===== src/rtl/shift_out_param.sv =====
// Parallel-to-serial output stage: captures a WIDTH-bit word on a rising
// edge of sz and emits it one bit per enabled clock, framed by fz, with a
// one-cycle done pulse after the last bit and a sticky overrun flag.
module shift_out_param #(
  parameter int WIDTH     = 24,
  parameter bit LSB_FIRST = 1'b1,
  parameter int CNT_W     = 5
) (
  input  logic             clk,
  input  logic             reset,
  input  logic [WIDTH-1:0] z_parallel,
  input  logic             sz,
  input  logic             shift_en,
  output logic             z_out,
  output logic             fz,
  output logic             done,
  output logic             overrun
);

  typedef enum logic [1:0] {
    IDLE,
    SHIFT,
    DONE
  } state_t;

  state_t             state;
  state_t             state_nxt;
  logic [WIDTH-1:0]   shreg;
  logic [WIDTH-1:0]   shifted;
  logic [CNT_W-1:0]   count;
  logic               sz_d;
  logic               start;
  logic               last;
  logic               load_bit;
  logic               shift_bit;

  assign start = sz & ~sz_d;
  assign last  = (count == CNT_W'(WIDTH - 1));

  // Next shift-register contents and the bit that lands on the output end
  always_comb begin
    shifted   = '0;
    load_bit  = 1'b0;
    shift_bit = 1'b0;
    if (LSB_FIRST) begin
      shifted   = {1'b0, shreg[WIDTH-1:1]};
      load_bit  = z_parallel[0];
      shift_bit = shifted[0];
    end else begin
      shifted   = {shreg[WIDTH-2:0], 1'b0};
      load_bit  = z_parallel[WIDTH-1];
      shift_bit = shifted[WIDTH-1];
    end
  end

  // State register
  always_ff @(posedge clk or negedge reset) begin
    if (!reset) state <= IDLE;
    else        state <= state_nxt;
  end

  // Next-state logic; DONE always leaves after one cycle
  always_comb begin
    state_nxt = state;
    unique case (state)
      IDLE:  if (start) state_nxt = SHIFT;
      SHIFT: if (shift_en && last) state_nxt = DONE;
      DONE:  state_nxt = start ? SHIFT : IDLE;
      default: state_nxt = IDLE;
    endcase
  end

  // Datapath and registered outputs; z_out mirrors the output end of shreg
  // one cycle ahead so it is valid in the same cycle fz rises
  always_ff @(posedge clk or negedge reset) begin
    if (!reset) begin
      shreg   <= '0;
      count   <= '0;
      sz_d    <= 1'b0;
      z_out   <= 1'b0;
      fz      <= 1'b0;
      done    <= 1'b0;
      overrun <= 1'b0;
    end else begin
      sz_d <= sz;
      done <= 1'b0;
      if (state != SHIFT && start) begin
        shreg   <= z_parallel;
        count   <= '0;
        z_out   <= load_bit;
        fz      <= 1'b1;
        overrun <= 1'b0;
      end else if (state == SHIFT) begin
        if (start) overrun <= 1'b1;
        if (shift_en) begin
          if (last) begin
            shreg <= '0;
            z_out <= 1'b0;
            fz    <= 1'b0;
            done  <= 1'b1;
          end else begin
            shreg <= shifted;
            count <= count + CNT_W'(1);
            z_out <= shift_bit;
          end
        end
      end
    end
  end

endmodule

===== config.mk =====
export PLATFORM = ihp-sg13g2
export DESIGN_NAME = shift_out_param
export DESIGN_NICKNAME = d
export VERILOG_FILES = /design/src/rtl/shift_out_param.sv
export SDC_FILE = /design/constraint.sdc
export NUM_CORES = 1
export LEC_CHECK = 0
export BUFFER_PORTS_ARGS = -buffer_cell sg13g2_buf_2
export CORE_UTILIZATION = 55
export CTS_CLUSTER_SIZE = 5
export DETAILED_ROUTE_END_ITERATION = 8
export GPL_TIMING_DRIVEN = 1
export PLACE_DENSITY = 0.79
export SKIP_CTS_REPAIR_TIMING = 1
export SLEW_MARGIN = 10
export SYNTH_ARGS = -nofsm -noshare
export SYNTH_HDL_FRONTEND = slang
export SYNTH_SLANG_ARGS = --single-unit

===== constraint.sdc =====
create_clock -name clk -period 1.3 [get_ports clk]
set_input_delay 0.26 -clock clk [delete_from_list [all_inputs] [get_ports clk]]
set_output_delay 0.26 -clock clk [all_outputs]
set_load 0.005 [all_outputs]

==> results list, run 1 <==
- Data arrival, critical path: 1.25 ns
* Count of non-filler cells in the finished layout: slightly above 200
- Count of nets left with antenna violations after detail routing: 0
- Of the post-synthesis cell area, the part taken by muxes is 1.24%.
- Number of warning messages in the yosys log: 1
* Total number of H-tree levels: 3
- Headroom to the max-slew limit came out at 90.4%.
- Dividing the detail-routed wire length by the instance count gives 24.4 microns.
- STA classifies the critical path startpoint as a flop.
* Register bit total from synthesis: 35
- TritonCTS created 9 clock buffers.
* TritonCTS clock tree: done
- Initial standard-cell utilization of the core: 59.3%
- The die covers 11600 sq um.
- The die is 108 microns wide.
* Final hold viol count: 0
- Row generation in the floorplan step produced 18 rows.
* Simple-gate share of the synthesized area: 19.2%
- Post-route cell area: ~3300 sq um
* Compound-Gate Fraction of Synth Area: 11.4%
- Total cell area at the placement stage: 3100 sq um
- Die outline height: 108 microns
- In this run the worst hold path is classified as in2reg.
* Overall overflow remaining after global route: 0
- Total wire length: 5060 microns
- Clock tree synthesis found a total of 35 sinks.
- Instance count of the mapped netlist: 155
- The clock arrives with 0.00654 ns of skew.
* Crit end category: flop
* Number of global-route vias before repair: ~1300
* Most area-consuming cells after synthesis: sg13g2_dfrbpq_1, sg13g2_nand2_1, sg13g2_a22oi_1, sg13g2_buf_16, sg13g2_buf_8
- Top cell type by total area after synthesis: sg13g2_dfrbpq_1
- After synthesis, the netlist uses 27 different library cells.
- The mapped netlist covers 2920 sq um.
* Highest achievable clock rate: 871 MHz
- CTS max path bufs: 2
- The final-report max-slew violation count was 0.
- The max-fanout violation count is 0.
- Final setup violating endpoints: 0
- Across all hold checks on the routed design, the worst slack comes to about 0.13 ns.
- For this block, wires on Metal2 add up to approximately 2700 microns.
* Metal4 Routed Length: 154 microns
- By area, the combinational part of the netlist is dominated by simple AND/OR/NAND/NOR gates.
- Fraction of the yosys area taken by sequential cells: around three fifths
* Clk slew on worst S/H paths: about 0.04 ns
* Mean instance size in the synthesized netlist: 18.9 sq um
- The tool flagged a number of max-cap violations equal to 0.
- DRT iter0 DRCs: 113
- The first detailed-routing pass took 4 iterations.
* Global-route wire length before repair: around 8000 microns
- Post-Place Cells: 193
* Number of fillers in the final layout: 242
* Gp weighted congestion: 0.492
- Cells with a size suffix above 1 make up between 20% and 30% of the layout.
* Maximum number of pins on one net before global-route repair: 9
- Ports: 32
- Setup repair after global routing left no endpoint under its margin.
* Area share of the largest cell type after synthesis: 58.6%
- Across all layers, the routed design uses 1248 vias.
- From synthesis to final layout, the design area changed by 11.5%.
* Pwr per Cell Area: 990 nW/um^2
- Leakage power total: 122 nW
- During placement, the flow inserted port buffers numbering 31.
- Across the placement rows, the number of tap cells is 0.
- The critical path in this run is classified as reg2reg.
- CP max FO: 8
- Insertion delay to the later sink of the worst-skew pair: 0.22 ns
- Signal routing reaches up to Metal5.
* Status: finished clean
- Detailed routing placed a total of 2220 microns of wire on Metal3.
- Transition time at the pin with the least slew margin: ~0.24 ns
- Peak supply drop: 11900 uV
- The worst path uses a little under 90% of the clock period.
- Floorplan Core Area: 4930 sq um
* Post-detail-place hpwl: 3880 microns
- Number of inserted diodes: 0
* Smallest setup slack after layout: roughly 0.15 ns
- At the placement stage, the worst setup path has a slack of 0.168 ns.
* Clock period minus worst slack: 1.15 ns
- Global routing used 6.59% of the available tracks.
* Endpoint required time on the critical path: 1.40 ns
- Register-to-Register Path Depth: 5
- Synthesis produced a netlist with a net count of around 180.
* Fraction of synthesized cell area in xor and xnor cells: 0.496%
- Clock tree synthesis selected as its root buffer the cell sg13g2_buf_4.
- Counting instances, the worst hold path has a depth of 1.
- Residual DRC: 0
- Number of vias per cell: 6.03
* Total negative slack: 0 ns
* Initial antenna violation count: 0
- In the final design database the tool counted 232 nets.
[final timing paths]
path	endpoint	start	slack [ns]
max	shreg[19]	state[0]	0.15
min	sz_d	sz	0.13
max reg2reg	shreg[19]	state[0]	0.15
min reg2reg	shreg[16]	shreg[17]	0.28
max in group asynchronous	shreg[10]	reset	0.70
min in group asynchronous	shreg[15]	reset	0.29
[sequential cells by signal, indices dropped and copies added (netlist names)]
name,cells
shreg,24
count,5
state,2
done,1
fz,1
overrun,1
sz_d,1
[worst max-delay path: stages (launching register included)]
cell	delay [ns]
sg13g2_dfrbpq_1	0.22
sg13g2_nor2b_2	0.18
sg13g2_mux2_1	0.26
sg13g2_buf_1	0.17
sg13g2_a22oi_1	0.12
sg13g2_nand2_1	0.08
[routing by layer]
| layer | GRT usage (%) | up-vias |
|---|---|---|
| Metal1 | - | 663 |
| Metal2 | 16.7 | 558 |
| Metal3 | 10.0 | 25 |
| Metal4 | 0.424 | 2 |
| Metal5 | 0 | - |
[power breakdown]
part | internal (mW) | switching, mW
combinational | 0.251 | 0.324
sequential | 1.98 | 0.153
clock | 0.265 | 0.254
total | 2.50 | 0.731
[kinds of logic (layout without fill, tap and decap cells)]
kind of cell / Yosys count / count (layout)
mux: 2 / 2
compound gates: 31 / 31
simple gates: 69 / 69
xor+xnor: 1 / 1
buf+inv: 17 / 69
flops: 35 / 35
[cell type report]
class | count | area (sq um) | share of cell area (%)
clock buffers | 9 | 131 | 4.01
clock inverters | 5 | 27.2 | 0.835
inverters | 8 | 43.5 | 1.34
multi-input cells | 103 | 947 | 29.0
flip-flops and latches | 35 | 1710 | 52.6
repair buffers | 47 | 397 | 12.2
[cell usage after synthesis]
master and number:
sg13g2_nor2b_1 1, sg13g2_o21ai_1 4, sg13g2_nor2b_2 1, sg13g2_xnor2_1 1, sg13g2_nand2_1 49, sg13g2_nor4_1 3
sg13g2_a22oi_1 23, sg13g2_buf_8 3, sg13g2_or4_1 1, sg13g2_a21oi_2 1, sg13g2_nand4_1 1, sg13g2_nand2b_2 1
sg13g2_nand3b_1 1, sg13g2_a21oi_1 2, sg13g2_nor2_2 1, sg13g2_nor2_1 4, sg13g2_nor3_1 1, sg13g2_inv_1 8
sg13g2_and3_1 1, sg13g2_nand2_2 1, sg13g2_buf_16 2, sg13g2_mux2_1 2, sg13g2_dfrbpq_1 35, sg13g2_buf_4 4
sg13g2_nand3_1 2, sg13g2_a221oi_1 1, sg13g2_and2_1 1
[stage by stage]
step	power (mW)	utilization, %
floorplan	2.62	-
global placement	2.67	62.9
detailed placement	2.72	62.9
CTS	3.23	66.1
global route	3.38	66.1
finish	3.23	66.1
[placed cells by master (no fill, tap or decap)]
cell	instances
sg13g2_nand2_1	49
sg13g2_nor2b_1	1
sg13g2_or4_1	1
sg13g2_nor2_2	1
sg13g2_buf_4	9
sg13g2_nor4_1	3
sg13g2_a21oi_1	2
sg13g2_a21oi_2	1
sg13g2_mux2_1	2
sg13g2_and2_1	1
sg13g2_dfrbpq_1	35
sg13g2_xnor2_1	1
sg13g2_nand2_2	1
sg13g2_buf_2	31
sg13g2_inv_1	13
sg13g2_nand3_1	2
sg13g2_nand4_1	1
sg13g2_a22oi_1	23
sg13g2_and3_1	1
sg13g2_nand3b_1	1
sg13g2_nor2_1	4
sg13g2_nor3_1	1
sg13g2_buf_1	16
sg13g2_o21ai_1	4
sg13g2_nor2b_2	1
sg13g2_nand2b_2	1
sg13g2_a221oi_1	1
No activity file was read; power rests on OpenSTA's default activity.
==> inputs of run 2 (changes only) <==
CELL_PAD_IN_SITES_DETAIL_PLACEMENT = 0   (was unset)
CELL_PAD_IN_SITES_GLOBAL_PLACEMENT = 2   (was unset)
CORE_UTILIZATION = 37   (was 55)
PLACE_DENSITY = 0.78   (was 0.79)
==> run 2 against run 1 <==
Net effect:
- die area up 32%
- maximum frequency up 5.5%
- highest routed layer is now Metal4
- power about the same
- sequential power about the same
==> results list, run 2 (synthesis results as in run 1) <==
- Highest achievable clock rate: 919 MHz (was 871 MHz)
- The die outline width was 124 microns (was 108 microns).
* Post-detail-place hpwl: 3990 microns (was 3880 microns)
- Origin of the worst setup path: state[0] (unchanged)
- Critical path type: reg2reg (unchanged)
- Crit end category: flop (unchanged)
- Insertion delay to the later sink of the worst-skew pair: 0.22 ns (about the same)
- Leading cell type in the layout, fill and taps excluded: sg13g2_nand2_1 (unchanged)
- Post-Route Skew: 0.00381 ns (was 0.00654 ns)
- The transition at the pin with the smallest max-transition slack is 0.209 ns (was 0.240 ns).
- The H-tree depth was 3 (unchanged).
* Worst relative slew slack: 91.7% (was 90.4%)
* CP max FO: 8 (unchanged)
* Status: finished clean (unchanged)
- Total wire length: 5150 microns (was 5060 microns)
- Total number of tap cells: 0 (unchanged)
- Max-capacitance violation count: 0 (unchanged)
* Final hold viol count: 0 (unchanged)
- CTS root buf: sg13g2_buf_4 (unchanged)
- Syn-to-layout area delta: 12.3% (was 11.5%)
- The data required time of the critical path was 1.41 ns (was 1.40 ns).
* Residual DRC: 0 (unchanged)
* Count of non-filler cells in the finished layout: 208 (was 207)
- The number of buffers added on ports is 31 (unchanged).
* Highest-delay cell along the critical path: sg13g2_mux2_1 (unchanged)
- Total negative slack: 0 ns (unchanged)
- Total routing usage reported by global routing: 4.96% (was 6.59%)
- Area taken by multi-input logic gates: 947 sq um (unchanged)
* Chain of cells forming the critical path: nor2b_2, mux2_1, buf_1, a22oi_1, nand2_1 (unchanged)
* Path category of the worst min-delay check: in2reg (unchanged)
* Most used cells in the layout excluding fill and tap cells: sg13g2_nand2_1, sg13g2_dfrbpq_1, sg13g2_buf_2 (unchanged)
- The sequential cell area is 1710 sq um (unchanged).
* Peak supply drop: 8240 uV (was 11900 uV)
- The endpoint of the most critical register-to-register path was shreg[0] (was shreg[19]).
- The top-level I/O count was 32 (unchanged).
- The total of fill cells in the finished design came to 491 (was 242).
- Count of nets left with antenna violations after detail routing: 0 (unchanged)
- The core outline area was 7680 sq um (was 4930 sq um).
- The share of cells above drive strength 1 was 23.1% (was 21.7%).
* Overall via count from detail_route: 1253 (was 1248)
* CTS Buf Count: 9 (unchanged)
- Post-Place Cells: 194 (was 193)
* Launching point of the worst reg2reg path: state[0] (unchanged)
* Register-to-Register Path Depth: 5 (unchanged)
- Gp weighted congestion: 0.486 (was 0.492)
- Setup repair after global routing missed its margin: false (unchanged).
- Maximum number of pins on one net before global-route repair: 9 (unchanged)
- The wire length of the first global-routing pass was 8350 microns (was 8040 microns).
- The via-per-instance ratio is 6.02 (was 6.03).
- The total setup violations reported at the end of the flow came to 0 (unchanged).
- The die area came to 15400 sq um (was 11600 sq um).
- Routed wire length per instance: 24.7 microns (was 24.4 microns)
- TritonCTS clock tree: done (unchanged)
- The post-placement setup slack is 0.205 ns (was 0.168 ns).
- The highest cell delay on the worst timing path came to 0.25 ns (was 0.26 ns).
* Number of core rows: 23 (was 18)
* Worst-case hold slack: 0.131 ns (was 0.132 ns)
- Pins over their fanout limit: 0 (unchanged)
- The initial cell density of the core was 38.1% (was 59.3%).
- Largest registers: shreg x24, count x5, state x2 (unchanged)
* Number of inserted diodes: 0 (unchanged)
- The total non-filler cell area in the finished layout was 3280 sq um (was 3260 sq um).
* Overall overflow remaining after global route: 0 (unchanged)
- The static leakage was 286 nW (was 122 nW).
- Data arrival, critical path: 1.20 ns (was 1.25 ns)
* Clk slew on worst S/H paths: 0.04 ns (about the same)
* Largest reg by FF count: shreg (unchanged)
* CTS max path bufs: 2 (unchanged)
- The final-report max-slew violation count was 0 (unchanged).
- The clock net sink count was 35 (unchanged).
- Total cell area at the placement stage: 3130 sq um (was 3100 sq um)
- Number of global-route vias before repair: 1390 (was 1329)
* Worst setup slack for register-to-register paths: 0.21 ns (was 0.15 ns)
- The total iterations of the first detailed-routing run came to 4 (unchanged).
* Share of the cycle needed by the critical path after routing: 83.7% (was 88.3%)
* Die outline height: 124 microns (was 108 microns)
- The total power density per cell area is 983 nW/um^2 (was 990 nW/um^2).
* Utilization after layout: 42.8% (was 66.1%)
* DRT iter0 DRCs: 53 (was 113)
- The kind of start point of the critical path is a flop (unchanged).
- The initial antenna violation count is 0 (unchanged).
- Power Total: 3.23 mW (about the same)
- Flip-flop count of the largest register after layout: 24 (unchanged)
- Smallest setup slack after layout: 0.212 ns (was 0.152 ns)
* CP endpoint: shreg[0] (was shreg[19])
- Clock period minus worst slack: 1.09 ns (was 1.15 ns)
- NumNets Final: 233 (was 232)
-- run 2: area by class of cell --
cell class              count  area share [%]
flip-flops and latches     35            52.2
clock buffers               9            3.98
clock inverters             5           0.829
inverters                   8            1.33
repair buffers             48            12.8
multi-input cells         103            28.8
-- run 2: critical path: cells and delay by family (launching register included) --
kind	cells	cell delay, ns
flops	1	0.20
mux	1	0.25
compound gates	1	0.12
simple gates	2	0.24
buf+inv	1	0.17
-- run 2: power by group --
group / switching [mW] / total, mW / internal, mW
Sequential: 0.141 / 2.12 / 1.98
Combinational: 0.318 / 0.576 / 0.258
Clock: 0.264 / 0.530 / 0.265
Total: 0.724 / 3.23 / 2.50
-- run 2: how the worst min path moves through the flow --
stage / cells past startpoint / from / to
floorplan: 2 / shreg[23] / shreg[22]
finish: 1 / sz / sz_d
global placement: 2 / shreg[16] / shreg[15]
CTS: 1 / sz / sz_d
detailed placement: 2 / shreg[14] / shreg[13]
global route: 1 / sz / sz_d
-- run 2: metal layers --
layer | track usage (%) | routed length, microns | part of all wire, %
Metal4 | 0 | 53 | 1.0
Metal3 | 8.37 | 2430 | 47
Metal5 | 0 | 0 | 0
Metal2 | 11.9 | 2660 | 52
==> inputs of run 3 (changes only) <==
CORE_UTILIZATION = 34   (was 37)
PLACE_DENSITY = 0.75   (was 0.78)
clock period = 0.9 ns   (was 1.3 ns; I/O delays follow)
==> run 3 against run 2 <==
Net effect:
- the flow now finishes with violations (setup timing)
- final cell count grew 8.7%
- maximum frequency grew 17%
- worst setup slack lost 0.24 ns
- critical path depth grew 1
- hold slack lost 0.073 ns
- via count grew 2.6%
- routed wire length grew 5.2%
- clock power grew 44%
- critical endpoint is now shreg[5]
- largest cell class unchanged
==> results list, run 3 (synthesis results as in run 1) <==
- The clock latency on the worst-skew pair is 0.23 ns (was 0.22 ns).
- The total inserted antenna cells is 0 (unchanged).
- Count of nets left with antenna violations after detail routing: 0 (unchanged)
* CTS Buf Count: 9 (unchanged)
* Total wire length: 5410 microns (was 5150 microns)
- The total DRC errors in the routed layout was 0 (unchanged).
- The category of the most critical setup path was reg2reg (unchanged).
* Count of non-filler cells in the finished layout: 226 (was 208)
- Endpoint required time on the critical path: 1.01 ns (was 1.41 ns)
- Sw Ratio: 22.7% (was 22.4%)
- Initial standard-cell utilization of the core: 35.0% (was 38.1%)
- Clk slew on worst S/H paths: 0.04 ns (about the same)
- Final hold viol count: 0 (unchanged)
- NumNets Final: 251 (was 233)
- The final reports fail on setup timing.
- Total negative slack: -0.187 ns (was 0 ns)
* Leading cell type in the layout, fill and taps excluded: sg13g2_nand2_1 (unchanged)
- The number of rows in the core area was 24 (was 23).
- The maximum operating frequency came to 1080 MHz (was 919 MHz).
- The tap cell count was 0 (unchanged).
- Die outline height: 128 microns (was 124 microns)
* CTS root buf: sg13g2_buf_4 (unchanged)
- Post-Route Skew: 0.00550 ns (was 0.00381 ns)
* Total routing usage reported by global routing: 4.83% (was 4.96%)
* Leakage power total: 316 nW (was 286 nW)
- The number of global-route vias before repair is 1341 (was 1390).
- TritonCTS clock tree: done (unchanged)
- The via-per-instance ratio came to 5.69 (was 6.02).
* Slew Limit Fails: 0 (unchanged)
* Peak supply drop: 6660 uV (was 8240 uV)
* Most used cells in the layout excluding fill and tap cells: sg13g2_nand2_1, sg13g2_dfrbpq_1, sg13g2_buf_2 (unchanged)
* Transition time at the pin with the least slew margin: 0.220 ns (was 0.209 ns)
- Portion of total power attributed to combinational logic: 25.7% (was 17.9%)
* Smallest setup slack after layout: -0.0297 ns (was 0.212 ns)
* First-pass DRT Iterations: 4 (unchanged)
- The largest net degree at the start of global routing is 9 (unchanged).
- Count of clock tree sinks: 35 (unchanged)
- Overall via count from detail_route: 1285 (was 1253)
- The die area is 16300 sq um (was 15400 sq um).
- The die outline width is 128 microns (was 124 microns).
* Post-Place Cells: 208 (was 194)
* Routed wire length per instance: 24.0 microns (was 24.7 microns)
- Clock period minus worst slack: 0.930 ns (was 1.09 ns)
- The relative max-transition margin is 91.2% (was 91.7%).
- Largest registers: shreg x24, count x5, state x2 (unchanged).
* Initial antenna violation count: 0 (unchanged)
- The total global routing overflow came to 0 (unchanged).
* Total cell area at the placement stage: 3380 sq um (was 3130 sq um)
- The placed wire-length estimate after detailed placement is 4070 microns (was 3990 microns).
- The number of buffers between clock root and the deepest sink came to 2 (unchanged).
- Clock share of power: 14.8% (was 16.4%)
- The top-level I/O count is 32 (unchanged).
* Reported net switching power: 1.17 mW (was 724 uW)
* Total number of H-tree levels: 3 (unchanged)
- Flop pwr share: 59.5% (was 65.7%)
- The wire length of the first global-routing pass was 8230 microns (was 8350 microns).
- The number of max-cap violations came to 0 (unchanged).
* Floorplan Core Area: 8360 sq um (was 7680 sq um)
* Crit end category: flop (unchanged)
* Path category of the worst min-delay check: in2reg (unchanged)
* Pwr per Cell Area: 1380 nW/um^2 (was 983 nW/um^2)
* Category of the worst setup path launch point: flop (unchanged)
- Setup repair after global routing missed its margin: true (was false)
- Pins over their fanout limit: 0 (unchanged)
- The flip-flop count of the largest register, all copies and words added came to 24 (unchanged).
- The critical-path maximum fanout came to 8 (unchanged).
* Cell-internal power: 3.98 mW (was 2.50 mW)
- The final weighted congestion in routability-driven placement came to 0.486 (about the same).
* Number of fillers in the final layout: 496 (was 491)
- Data arrival, critical path: 1.04 ns (was 1.20 ns)
- Post-route cell area: 3740 sq um (was 3280 sq um)
- The total setup violations reported at the end of the flow came to 16 (was 0).
- The share of cells above drive strength 1 was 33.6% (was 23.1%).
- Status: complete, but fails checks (was finished clean).
* Number of buffer cells added on primary ports: 31 (unchanged)
- Largest reg by FF count: shreg (unchanged)
* DRT iter0 DRCs: 73 (was 53)
- Share of the cycle needed by the critical path after routing: 103% (was 83.7%)
- Syn-to-layout area delta: 27.9% (was 12.3%)
==> run 3: cell types whose count changed in the layout (fill, tap and decap cells not counted), moves of 2 or more <==
cell,previous run,this run
sg13g2_buf_1,14,19
sg13g2_buf_16,0,3
sg13g2_buf_2,32,34
sg13g2_buf_4,11,9
sg13g2_buf_8,0,10
sg13g2_nand2_1,49,37
sg13g2_nand2_2,1,13
==> run 3: cell type report <==
cell class / count / area (sq um) / area share (%)
Clock inverter: 5 / 27.2 / 0.727
Inverter: 8 / 43.5 / 1.16
Timing Repair Buffer: 66 / 818 / 21.9
Multi-Input combinational cell: 103 / 1010 / 26.9
Clock buffer: 9 / 131 / 3.49
Sequential cell: 35 / 1710 / 45.8
==> run 3: final timing paths <==
check	startpoint	to	slack, ns	depth (start not counted)
worst max register to register	state[0]	shreg[5]	-0.03	6
max in group asynchronous	reset	shreg[16]	0.42	2
worst max-delay path	state[0]	shreg[5]	-0.03	6
worst min register to register	overrun	overrun	0.29	2
worst min-delay path	sz	sz_d	0.06	1
min in group asynchronous	reset	shreg[0]	0.18	1
==> run 3: power groups by stage <==
stage	Combinational [mW]	Clock [mW]	Sequential [mW]
floorplan	0.748	0	3.04
global placement	1.09	0	3.06
detailed placement	1.14	0	3.07
CTS	1.14	0.787	3.05
global route	1.43	0.856	3.10
finish	1.32	0.763	3.06
==> run 3: stage by stage <==
step                utilization, %  hold WS, ns  power, mW  setup slack [ns]
finish                        44.7       0.0583       5.15           -0.0297
global route                  44.7       0.0335       5.39           -0.0853
CTS                           42.3       0.0473       4.97           -0.0233
detailed placement            40.4        0.278       4.20           -0.0165
global placement              40.4        0.270       4.14           -0.0101
floorplan                        -        0.212       3.79           -0.0150
==> run 3: worst max-delay path, cell delays in order, from the launching register on <==
cell	delay, ns
sg13g2_dfrbpq_1	0.19
sg13g2_nor2b_2	0.11
sg13g2_mux2_1	0.18
sg13g2_buf_8	0.10
sg13g2_buf_16	0.08
sg13g2_a22oi_1	0.10
sg13g2_nand2_2	0.06
==> run 3: metal layers <==
metal   vias up  routed length [microns]  global-route usage, %
Metal3       17                     2410                   7.56
Metal5        -                        0                      0
Metal2      564                     2950                   12.3
Metal4        0                       60                      0
Metal1      704                        -                      -
